`config.mk`:
```
export PLATFORM = asap7
export DESIGN_NAME = fifo_vc_scheduler
export DESIGN_NICKNAME = d
export VERILOG_FILES = /design/src/rtl/fifo_vc_scheduler.sv
export SDC_FILE = /design/constraint.sdc
export NUM_CORES = 1
export LEC_CHECK = 0
export BUFFER_PORTS_ARGS = -buffer_cell BUFx2_ASAP7_75t_R
export CAP_MARGIN = 5
export CORE_UTILIZATION = 50
export CORNER = TC
export DETAILED_ROUTE_END_ITERATION = 10
export GPL_TIMING_DRIVEN = 0
export PLACE_DENSITY = 0.91
export SYNTH_ARGS = -nofsm -noshare
export SYNTH_HDL_FRONTEND = slang
export SYNTH_SLANG_ARGS = --single-unit
```
`constraint.sdc`:
```
# times in ps, capacitances in fF
create_clock -name clk -period 490 [get_ports clk]
set_input_delay 24.5 -clock clk [delete_from_list [all_inputs] [get_ports clk]]
set_output_delay 24.5 -clock clk [all_outputs]
set_load 0.5 [all_outputs]
```
`src/rtl/fifo_vc_scheduler.sv`:
```
// ---------------------------------------------------------------------------
// fifo_vc_scheduler
//
// Controller/arbiter for the six-bit FIFO subsystem. It broadcasts the
// almost-empty/almost-full thresholds to every FIFO and arbitrates two
// virtual-channel input FIFOs (VC0, VC1). Each popped word is routed to one of
// four destination FIFOs chosen by its top two bits. The block also sequences
// the subsystem through RESET/INIT/IDLE/ACTIVE/ERROR.
//
// Optional feature: define ARB_ROUND_ROBIN_EN to alternate grants when both
// VCs are non-empty. Without it, VC0 has strict priority.
//
// Ports:
//   clk, reset_L            clock, asynchronous active-low reset
//   init                    request (re)configuration
//   umbral_empty_in/full_in thresholds loaded while in INIT
//   vc0_empty, vc1_empty    input FIFO empty flags
//   vc0_data, vc1_data      input FIFO registered data_out
//   dest_almost_full[3:0]   almost_full of destination FIFOs 0..3
//   fifo_error              OR of all FIFO error flags
//   vc0_pop, vc1_pop        pop strobes to the input FIFOs
//   dest_push[3:0]          one-hot push to the destination FIFOs
//   data_out                word driven to all destination FIFOs
//   buffer_empty/full       thresholds broadcast to all FIFOs
//   estado                  current state (RESET=0 .. ERROR=4)
//   idle_out/active_out/error_out  state decodes
// ---------------------------------------------------------------------------
module fifo_vc_scheduler #(
    parameter int                DATA_W           = 6,
    parameter int                ADDR_W           = 2,
    parameter logic [ADDR_W-1:0] DEF_UMBRAL_EMPTY = 2'd1,
    parameter logic [ADDR_W-1:0] DEF_UMBRAL_FULL  = 2'd2
) (
    input  logic              clk,
    input  logic              reset_L,
    input  logic              init,
    input  logic [ADDR_W-1:0] umbral_empty_in,
    input  logic [ADDR_W-1:0] umbral_full_in,
    input  logic              vc0_empty,
    input  logic              vc1_empty,
    input  logic [DATA_W-1:0] vc0_data,
    input  logic [DATA_W-1:0] vc1_data,
    input  logic [3:0]        dest_almost_full,
    input  logic              fifo_error,
    output logic              vc0_pop,
    output logic              vc1_pop,
    output logic [3:0]        dest_push,
    output logic [DATA_W-1:0] data_out,
    output logic [ADDR_W-1:0] buffer_empty,
    output logic [ADDR_W-1:0] buffer_full,
    output logic [2:0]        estado,
    output logic              idle_out,
    output logic              active_out,
    output logic              error_out
);

    typedef enum logic [2:0] {
        ST_RESET  = 3'd0,
        ST_INIT   = 3'd1,
        ST_IDLE   = 3'd2,
        ST_ACTIVE = 3'd3,
        ST_ERROR  = 3'd4
    } state_t;

    state_t            state_reg, state_next;
    logic              s1_valid_reg;   // pop issued last cycle, data appears on vcX_data now
    logic              s1_vc_reg;      // which VC that pop went to (1 = VC1)
    logic              s2_valid_reg;   // data_reg holds a word being pushed this cycle
    logic [DATA_W-1:0] data_reg;
    logic [ADDR_W-1:0] buffer_empty_reg, buffer_full_reg;
    logic              pop_ok, any_ready, grant_vc1;

`ifdef ARB_ROUND_ROBIN_EN
    logic              last_grant_reg; // 1 = VC1 was granted last
`endif

    // Pops only in ACTIVE with no destination near full. A pop is also held
    // off while fifo_error is high, since the word would be discarded anyway.
    assign pop_ok    = (state_reg == ST_ACTIVE) && !fifo_error && (dest_almost_full == 4'b0000);
    assign any_ready = !vc0_empty || !vc1_empty;

    always_comb begin
        grant_vc1 = vc0_empty;
`ifdef ARB_ROUND_ROBIN_EN
        if (!vc0_empty && !vc1_empty)
            grant_vc1 = !last_grant_reg;
`endif
    end

    assign vc0_pop = pop_ok && any_ready && !grant_vc1;
    assign vc1_pop = pop_ok && any_ready && grant_vc1;

    always_comb begin
        state_next = state_reg;
        case (state_reg)
            ST_RESET:  state_next = ST_INIT;
            ST_INIT: begin
                if (fifo_error)      state_next = ST_ERROR;
                else if (!init)      state_next = ST_IDLE;
            end
            ST_IDLE: begin
                if (fifo_error)      state_next = ST_ERROR;
                else if (init)       state_next = ST_INIT;
                else if (any_ready)  state_next = ST_ACTIVE;
            end
            ST_ACTIVE: begin
                // The stage-2 word completes its push this cycle, so only the
                // stage-1 word can still hold the controller in ACTIVE.
                if (fifo_error)      state_next = ST_ERROR;
                else if (init)       state_next = ST_INIT;
                else if (vc0_empty && vc1_empty && !s1_valid_reg)
                                     state_next = ST_IDLE;
            end
            ST_ERROR: begin
                if (!fifo_error && init) state_next = ST_INIT;
            end
            default:                 state_next = ST_RESET;
        endcase
    end

    always_ff @(posedge clk or negedge reset_L) begin
        if (!reset_L) begin
            state_reg        <= ST_RESET;
            s1_valid_reg     <= 1'b0;
            s1_vc_reg        <= 1'b0;
            s2_valid_reg     <= 1'b0;
            data_reg         <= '0;
            buffer_empty_reg <= DEF_UMBRAL_EMPTY;
            buffer_full_reg  <= DEF_UMBRAL_FULL;
`ifdef ARB_ROUND_ROBIN_EN
            last_grant_reg   <= 1'b1;
`endif
        end else begin
            state_reg <= state_next;
            if (state_reg == ST_INIT) begin
                buffer_empty_reg <= umbral_empty_in;
                buffer_full_reg  <= umbral_full_in;
            end
            s1_valid_reg <= vc0_pop || vc1_pop;
            s1_vc_reg    <= vc1_pop;
            // Entering ERROR drops whatever is still in flight.
            s2_valid_reg <= (state_next == ST_ERROR) ? 1'b0 : s1_valid_reg;
            if (s1_valid_reg)
                data_reg <= s1_vc_reg ? vc1_data : vc0_data;
`ifdef ARB_ROUND_ROBIN_EN
            if (vc0_pop || vc1_pop)
                last_grant_reg <= vc1_pop;
`endif
        end
    end

    genvar gi;
    generate
        for (gi = 0; gi < 4; gi++) begin : g_push
            assign dest_push[gi] = s2_valid_reg && (data_reg[DATA_W-1 -: 2] == 2'(gi));
        end
    endgenerate

    assign data_out     = data_reg;
    assign buffer_empty = buffer_empty_reg;
    assign buffer_full  = buffer_full_reg;
    assign estado       = state_reg;
    assign idle_out     = (state_reg == ST_IDLE);
    assign active_out   = (state_reg == ST_ACTIVE);
    assign error_out    = (state_reg == ST_ERROR);

endmodule

```
==> results.sh, run 1 <==
export IMPL_status="completed"
export IMPL_cp_slowest_stage_delay_ps=62
export IMPL_yosys_area_top_type="DFFASRHQNx1"
export IMPL_grt_ovfl_total=0
export IMPL_yosysWarnings=1
export IMPL_fin_util_pct=76.5
export IMPL_cts_buffers=3
export IMPL_tns_ps=0
export IMPL_critPathSlowestCell="DFFASRHQNx1"
export IMPL_grt_pass1_vias=1196
export IMPL_syn_area_um2=12.9
export IMPL_clock_latency_ps=43
export IMPL_period_share_pct=51.6
export IMPL_pin_count=48
export IMPL_ant_nets=0
export IMPL_wl_m2_um=83
export IMPL_largest_reg_flops=6
export IMPL_path_cells="BUFx4f > OR4x2 > NOR3x1 > BUFx2"
export IMPL_rows=18
export IMPL_leakage_nw=13.4
export IMPL_drv_cap=0
export IMPL_cts_tree="done"
export IMPL_io_buffers=47
export IMPL_n_antenna_cell=0
export IMPL_drive_above_1_share_pct=47.3
export IMPL_tightest_slew_ps=62.9
export IMPL_synth_distinct_cells=23
export IMPL_grt_max_degree=15
export IMPL_die_h_um=7.08
export IMPL_clk_path_buf_depth=2
export IMPL_crit_type="reg -> out"
export IMPL_synth_top_area_share_pct=47.1
export IMPL_worst_path_stages=4
export IMPL_critical_path_required_ps=466
export IMPL_grt_usage_pct=7.51
export IMPL_wl_m3_um=140
export IMPL_finClkSkew_ps=2.93
export IMPL_crit_fanout=7
export IMPL_hold_class="in -> reg"
export IMPL_ctsResizeCount=0
export IMPL_fin_crit_ps=253
export IMPL_start_util_pct=52.8
export IMPL_critical_path_startpoint_type="register"
export IMPL_syn_mean_instance_area_um2=0.132
export IMPL_fill_cells=138
export IMPL_drt_initial_drc_count=17
export IMPL_areaGrowthSynthToFinish_pct=44.9
export IMPL_ir_drop_v=0.00467
export IMPL_coreArea_um2=24.4
export IMPL_timing_slew_headroom_pct=80.4
export IMPL_fp_dieW_um=7.08
export IMPL_powerDensity_nw_per_um2=7310
export IMPL_hold_viol=0
export IMPL_cts_max_level=1
export IMPL_num_vias=1126
export IMPL_hold_depth=3
export IMPL_grt_pass1_wl_um=480
export IMPL_slew_viol_final=0
export IMPL_hpwl_um=232
export IMPL_synth_area_top_cells="DFFASRHQNx1, AO21x1, INVx1"
export IMPL_drc=0
export IMPL_crit_family="simple AND/OR/NAND/NOR gates"
export IMPL_dieArea_um2=50.1
export IMPL_syn_inst=98
export IMPL_arrival_ps=228
export IMPL_ys_seq_elements=16
export IMPL_setup_violations=0
export IMPL_routed_via_density=5.49
export IMPL_clkSlewWorstSetupHoldPaths_ps=27
export IMPL_grt_setup_unrepaired="false"
export IMPL_drtPass1Iterations=4
export IMPL_dr_wl_m4_um=23
export IMPL_yosysSeqAreaShare_pct=47.1
export IMPL_fmax_ghz=3.96
export IMPL_cts_sinks=16
export IMPL_worstSetupEndpointType="output pin"
export IMPL_worst_r2r_path_depth=4
export IMPL_drt_wl_total_um=281
export IMPL_clockRootBuffer="BUFx2"
export IMPL_nets=197
export IMPL_place_gp_congestion=0.503
export IMPL_crit_buf_inv=2
export IMPL_wl_per_cell_um=1.37
## placed cells by master (no fill, tap or decap)
| master | n |
|---|---|
| BUFx2 | 58 |
| INVx1 | 18 |
| DFFASRHQNx1 | 16 |
| TIEHIx1 | 16 |
| AO21x1 | 10 |
| AND2x2 | 8 |
| NAND2x1 | 7 |
| OA21x2 | 7 |
| AND3x1 | 6 |
| AND4x1 | 5 |
| INVx2 | 3 |
| AOI21x1 | 3 |
| OR3x1 | 2 |
| BUFx3 | 1 |
| BUFx4f | 1 |
| OA211x2 | 1 |
| OAI21x1 | 1 |
| AO32x1 | 1 |
| OR5x1 | 1 |
| OR4x2 | 1 |
| NOR2x1 | 1 |
| NOR3x1 | 1 |
| AOI211x1 | 1 |
## timing repair
item,4_1_cts,5_1_grt
setup endpoints to repair,0,0
setup buffers,0,0
hold buffers,6,0
endpoints found under the hold margin,18,0
## final cells by class
type,count,area [um^2],area share [%]
plain buffers,4,0.350,1.87
clock buffers,3,0.219,1.17
inverters,21,0.962,5.15
multi-input cells,56,5.47,29.3
flip-flops and latches,16,6.07,32.5
well taps,36,1.05,5.62
tie cells,16,0.700,3.75
repair buffers,53,3.86,20.7
## power by group
| group | switching [mW] | internal, mW | total [mW] |
|---|---|---|---|
| clock | 0.0114 | 0.00637 | 0.0178 |
| combinational | 0.0323 | 0.0359 | 0.0682 |
| sequential | 0.00632 | 0.0442 | 0.0506 |
| total | 0.0501 | 0.0865 | 0.137 |
## cells by family (layout without fill, tap and decap cells)
group,count (synthesis),count (layout),synth area share (%)
AND/OR/NAND/NOR,32,32,23.3
buffers and inverters,25,81,10.2
AO/OA/AOI/OAI,24,24,19.1
flip-flops,16,16,47.1
other,1,16,0.339
## metal layers
layer	global-route usage, %	vias up	part of all wire, %
M3	16.1	70	50
M1	-	446	-
M5	5.97	0	12
M7	0	-	0
M2	12.2	578	30
M4	2.67	32	8.2
M6	0	0	0
## tightest hold or removal path, stage by stage
cell and delay (ps):
BUFx2 14, INVx1 11, AND4x1 17
## stage by stage
stage          hold WS, ps  setup slack [ps]  std cells  cell area [um^2]  power [mW]
2_1_floorplan        -2.17               314        113              13.5      0.0977
3_5_place_dp          35.1               286        196              18.0       0.120
5_1_grt               3.14               230        205              18.7       0.143
4_1_cts               5.26               238        205              18.7       0.137
6_report              6.19               237        205              18.7       0.137
3_3_place_gp          34.8               287        196              18.0       0.118
## cell usage after synthesis
| cell | number |
|---|---|
| NAND2x1 | 7 |
| INVx2 | 3 |
| OA21x2 | 7 |
| AND3x1 | 6 |
| BUFx3 | 1 |
| BUFx2 | 2 |
| OAI21x1 | 1 |
| NOR2x1 | 1 |
| TIEHIx1 | 1 |
| NOR3x1 | 1 |
| OR4x2 | 1 |
| OR3x1 | 2 |
| AND4x1 | 5 |
| AO21x1 | 10 |
| AO32x1 | 1 |
| DFFASRHQNx1 | 16 |
| AOI21x1 | 3 |
| AND2x2 | 8 |
| INVx1 | 18 |
| BUFx4f | 1 |
| OA211x2 | 1 |
| OR5x1 | 1 |
| AOI211x1 | 1 |
## final timing paths
| check | from | slack, ps | end |
|---|---|---|---|
| setup / recovery | estado[0] | 237 | vc1_pop |
| hold / removal | init | 6 | estado[1] |
| setup reg to reg | estado[0] | 295 | s1_valid_reg |
| hold reg to reg | buffer_full[1] | 57 | buffer_full[1] |
| max in group asynchronous | reset_L | 416 | data_out[1] |
| min in group asynchronous | reset_L | 16 | buffer_full[1] |
(Power assumes the default switching activity.)
==> inputs of run 2 (changes only) <==
- CORE_UTILIZATION: 50 -> 42
- PLACE_DENSITY: 0.91 -> 0.83
- clock period: 490 -> 230 ps (I/O delays scaled with it)
==> results.sh, run 2 (same netlist as run 1, synthesis figures left out) <==
export IMPL_dieArea_um2=56.8
export IMPL_critPathLaunch="estado[1]"
export IMPL_cp_slowest_stage_delay_ps=65
export IMPL_drt_wl_total_um=292
export IMPL_cts_buffers=3
export IMPL_r2r_start="estado[0]"
export IMPL_final_common_cell="BUFx2"
export IMPL_crit_fanout=7
export IMPL_finClkSkew_ps=2.99
export IMPL_num_vias=1204
export IMPL_violations="setup timing"
export IMPL_cts_tree="done"
export IMPL_n_antenna_cell=0
export IMPL_hpwl_um=229
export IMPL_wl_per_cell_um=1.32
export IMPL_path_cells="BUFx6f > OR4x2 > NOR3x1 > BUFx3"
export IMPL_worst_path_stages=4
export IMPL_fin_util_pct=67.3
export IMPL_grt_pass1_vias=1193
export IMPL_clockRootBuffer="BUFx2"
export IMPL_routed_via_density=5.42
export IMPL_period_share_pct=102
export IMPL_status="finished with violations"
export IMPL_areaGrowthSynthToFinish_pct=55.2
export IMPL_coreArea_um2=29.7
export IMPL_clkSlewWorstSetupHoldPaths_ps=27
export IMPL_fp_dieW_um=7.54
export IMPL_critical_path_required_ps=219
export IMPL_critPathSlowestCell="DFFASRHQNx1"
export IMPL_reg2reg_slack_ps=33
export IMPL_fmax_ghz=4.27
export IMPL_slew_viol_final=0
export IMPL_tns_ps=-3.95
export IMPL_crit_buf_inv=2
export IMPL_grt_max_degree=17
export IMPL_hold_viol=0
export IMPL_clk_path_buf_depth=2
export IMPL_arrival_ps=222
export IMPL_post_place_ws_ps=43.0
export IMPL_drv_cap=0
export IMPL_place_gp_congestion=0.487
export IMPL_rows=20
export IMPL_nets=209
export IMPL_timing_slew_headroom_pct=78.1
export IMPL_largest_reg_flops=6
export IMPL_fill_cells=162
export IMPL_cts_max_level=1
export IMPL_grt_pass1_wl_um=497
export IMPL_critical_path_startpoint_type="register"
export IMPL_place_area_um2=18.1
export IMPL_layout_common_cells="BUFx2, INVx1, DFFASRHQNx1, TIEHIx1"
export IMPL_setup_ws_ps=-3.95
export IMPL_leakage_nw=15.3
export IMPL_crit_family="simple AND/OR/NAND/NOR gates"
export IMPL_hold_class="in -> async"
export IMPL_crit_type="reg -> out"
export IMPL_setup_violations=1
export IMPL_io_buffers=47
export IMPL_powerDensity_nw_per_um2=16400
export IMPL_pin_count=48
export IMPL_grt_ovfl_total=0
export IMPL_drtPass1Iterations=4
export IMPL_drt_initial_drc_count=40
export IMPL_worstSetupEndpointType="output pin"
export IMPL_r2r_end="estado[2]"
export IMPL_grt_usage_pct=6.52
export IMPL_start_util_pct=43.3
export IMPL_cts_sinks=16
export IMPL_drc=0
export IMPL_drive_above_1_share_pct=51.1
export IMPL_fin_crit_ps=234
export IMPL_clock_latency_ps=43
export IMPL_grt_setup_unrepaired="true"
export IMPL_postLayoutCellArea_um2=20.0
export IMPL_ir_drop_v=0.0112
export IMPL_die_h_um=7.54
export IMPL_worst_r2r_path_depth=5
export IMPL_ant_nets=0
export IMPL_tightest_slew_ps=70.2
export IMPL_endpoint="vc1_pop"
run 2: changes by cell type in the layout (fill, tap and decap cells not counted), sizes merged:
cell and delta:
BUF +13
run 2: how the worst min path moves through the flow:
| stage | start | endpoint |
|---|---|---|
| final | reset_L | buffer_full[0] |
| after global routing | reset_L | data_out[4] |
| after CTS | fifo_error | estado[0] |
| after detailed placement | reset_L | buffer_empty[1] |
| after global placement | reset_L | buffer_full[0] |
| after floorplan | reset_L | buffer_empty[0] |
run 2: final cells by class:
class                      count  area (um^2)  share of cell area, %
sequential                    16         6.07                   30.3
multi-input combinational     56         5.47                   27.3
timing repair buffer          66         4.96                   24.8
tap                           40         1.17                   5.83
inverter                      21        0.962                   4.81
tie                           16        0.700                   3.50
clock buffer                   4        0.394                   1.97
buffer                         3        0.292                   1.46
run 2: per-stage QoR:
stage	hold slack (ps)	cells	power (mW)
global placement	21.9	200	0.252
CTS	1.87	215	0.316
finish	1.39	222	0.327
floorplan	-15.2	113	0.208
detailed placement	22.1	200	0.255
global route	1.70	222	0.342
run 2: layer usage:
metal / part of all wire [%] / up-vias / routed length, um / track usage (%)
M1: - / 471 / - / -
M2: 28 / 612 / 81 / 11.0
M3: 54 / 86 / 158 / 14.9
M4: 8.9 / 35 / 26 / 1.94
M5: 8.9 / 0 / 26 / 3.89
M6: 0 / 0 / 0 / 0
M7: 0 / - / 0 / 0
run 2: power breakdown:
group	switching, mW	internal, mW
clock network	0.0249	0.0279
registers	0.0152	0.0942
logic	0.0730	0.0920
run 2: timing repair:
item | in CTS | in global routing
endpoints found under the setup margin | 2 | 4
hold buffers | 10 | 1
pin swaps | 2 | 3
hold endpoints to repair | 21 | 1
resized for setup | 2 | 2
setup buffers | 1 | 7
run 2: worst reg2reg max path: cells and delay by family, from the launching register on:
| kind | cells | stage delay (ps) |
|---|---|---|
| AOI/OAI and AO/OA | 1 | 20 |
| buffers and inverters | 2 | 50 |
| DFF | 1 | 72 |
| and+or+nand+nor | 2 | 42 |
==> inputs of run 3 (changes only) <==
==> constraint.sdc (replaced) <==
# times in ps, capacitances in fF
create_clock -name clk -period 230 [get_ports clk]
set_input_delay 46 -clock clk [delete_from_list [all_inputs] [get_ports clk]]
set_output_delay 46 -clock clk [all_outputs]
set_load 0.5 [all_outputs]
==> results.sh, run 3 (same netlist as run 1, synthesis figures left out) <==
export IMPL_status="finished with violations"
export IMPL_violations="setup timing"
export IMPL_fin_util_pct=66.7
export IMPL_finClkSkew_ps=3.40
export IMPL_coreArea_um2=29.7
export IMPL_grt_max_degree=17
export IMPL_grt_setup_unrepaired="true"
export IMPL_timing_slew_headroom_pct=78.2
export IMPL_drt_initial_drc_count=42
export IMPL_crit_type="reg -> out"
export IMPL_clk_path_buf_depth=2
export IMPL_start_util_pct=43.3
export IMPL_num_vias=1150
export IMPL_clockRootBuffer="BUFx2"
export IMPL_path_cells="BUFx6f > OR4x2 > NOR3x1 > BUFx3"
export IMPL_leakage_nw=15.7
export IMPL_drtPass1Iterations=2
export IMPL_period_share_pct=117
export IMPL_cts_hold_buf=0
export IMPL_hpwl_um=229
export IMPL_timing_hold_ws_ps=3.87
export IMPL_final_common_cell="BUFx2"
export IMPL_largest_reg_flops=6
export IMPL_grt_pass1_vias=1145
export IMPL_routed_via_density=5.35
export IMPL_nets=202
export IMPL_rows=20
export IMPL_crit_fanout=8
export IMPL_drv_cap=0
export IMPL_areaGrowthSynthToFinish_pct=54.0
export IMPL_grt_ovfl_total=0
export IMPL_slew_viol_final=0
export IMPL_ir_drop_v=0.0122
export IMPL_grt_use_m4_pct=2.01
export IMPL_ant_nets=0
export IMPL_n_antenna_cell=0
export IMPL_drc=0
export IMPL_multi_input_area_um2=5.47
export IMPL_dp_cells=200
export IMPL_final_cells=215
export IMPL_fp_dieW_um=7.54
export IMPL_pin_count=48
export IMPL_crit_buf_inv=2
export IMPL_clock_latency_ps=43
export IMPL_cp_slowest_stage_delay_ps=65
export IMPL_m3_usage_pct=13.8
export IMPL_die_h_um=7.54
export IMPL_seq_area_um2=6.07
export IMPL_layout_common_cells="BUFx2, INVx1, BUFx3, DFFASRHQNx1, TIEHIx1"
export IMPL_post_place_ws_ps=-16.2
export IMPL_busiest_layer="M3"
export IMPL_cts_sinks=16
export IMPL_p_total_uw=350
export IMPL_tightest_slew_ps=69.9
export IMPL_dieArea_um2=56.8
export IMPL_fin_crit_ps=269
export IMPL_fill_cells=153
export IMPL_hold_class="in -> async"
export IMPL_grt_usage_pct=6.41
export IMPL_worstSetupEndpointType="output pin"
export IMPL_fmax_ghz=3.72
export IMPL_setup_ws_ps=-38.6
export IMPL_critPathSlowestCell="DFFASRHQNx1"
export IMPL_cts_max_level=1
export IMPL_drive_above_1_share_pct=49.1
export IMPL_crit_family="simple AND/OR/NAND/NOR gates"
export IMPL_hold_viol=0
export IMPL_place_gp_congestion=0.487
export IMPL_cts_tree="done"
export IMPL_wl_per_cell_um=1.33
export IMPL_grt_pass1_wl_um=485
export IMPL_powerDensity_nw_per_um2=17600
export IMPL_setup_violations=6
export IMPL_critical_path_required_ps=184
export IMPL_critical_path_startpoint_type="register"
export IMPL_io_buffers=47
export IMPL_use_m2_pct=11.3
export IMPL_arrival_ps=223
export IMPL_clkSlewWorstSetupHoldPaths_ps=28
export IMPL_cts_buffers=3
export IMPL_drt_wl_total_um=285
==> run 3: path summary, 6_finish.rpt <==
path,start,to,slack (ps),cells past startpoint
worst max-delay path,estado[1],vc1_pop,-39,4
worst min-delay path,reset_L,buffer_full[0],4,1
worst max register to register,estado[0],buffer_empty[1],8,7
worst min register to register,buffer_full[0],buffer_full[0],58,1
max in group asynchronous,reset_L,buffer_empty[0],183,1
min in group clk,vc1_empty,s1_valid_reg,12,2
==> run 3: layout make-up <==
type                            count  share of cell area (%)
Buffer                              3                    1.54
Clock buffer                        4                    1.98
Inverter                           21                    5.00
Multi-Input combinational cell     56                    27.6
Sequential cell                    16                    30.6
Tap cell                           40                    5.88
Tie cell                           16                    3.53
Timing Repair Buffer               59                    24.0
==> run 3: per-stage QoR <==
| stage | setup TNS, ps | area [um^2] |
|---|---|---|
| finish | -136 | 19.8 |
| global route | -198 | 19.8 |
| CTS | -148 | 19.0 |
| detailed placement | -24.5 | 18.1 |
| global placement | -23.5 | 18.1 |
| floorplan | 0 | 13.5 |
==> run 3: layer usage <==
metal  vias up  wire, um
M7           -         0
M6           0         0
M5           0        29
M4          31        25
M3          78       149
M2         584        80
M1         457         -
==> run 3: what timing repair did <==
action	CTS	global route
endpoints found under the setup margin	8	9
setup buffers	4	8
resized for setup	5	11
pin swaps	2	5
gates cloned	0	0
==> run 3: where the power goes <==
part | switching (mW) | internal, mW | leakage (nW) | total [mW]
Clock | 0.0250 | 0.0279 | 0.443 | 0.0529
Sequential | 0.0150 | 0.0942 | 2.50 | 0.109
Combinational | 0.0775 | 0.110 | 12.8 | 0.187
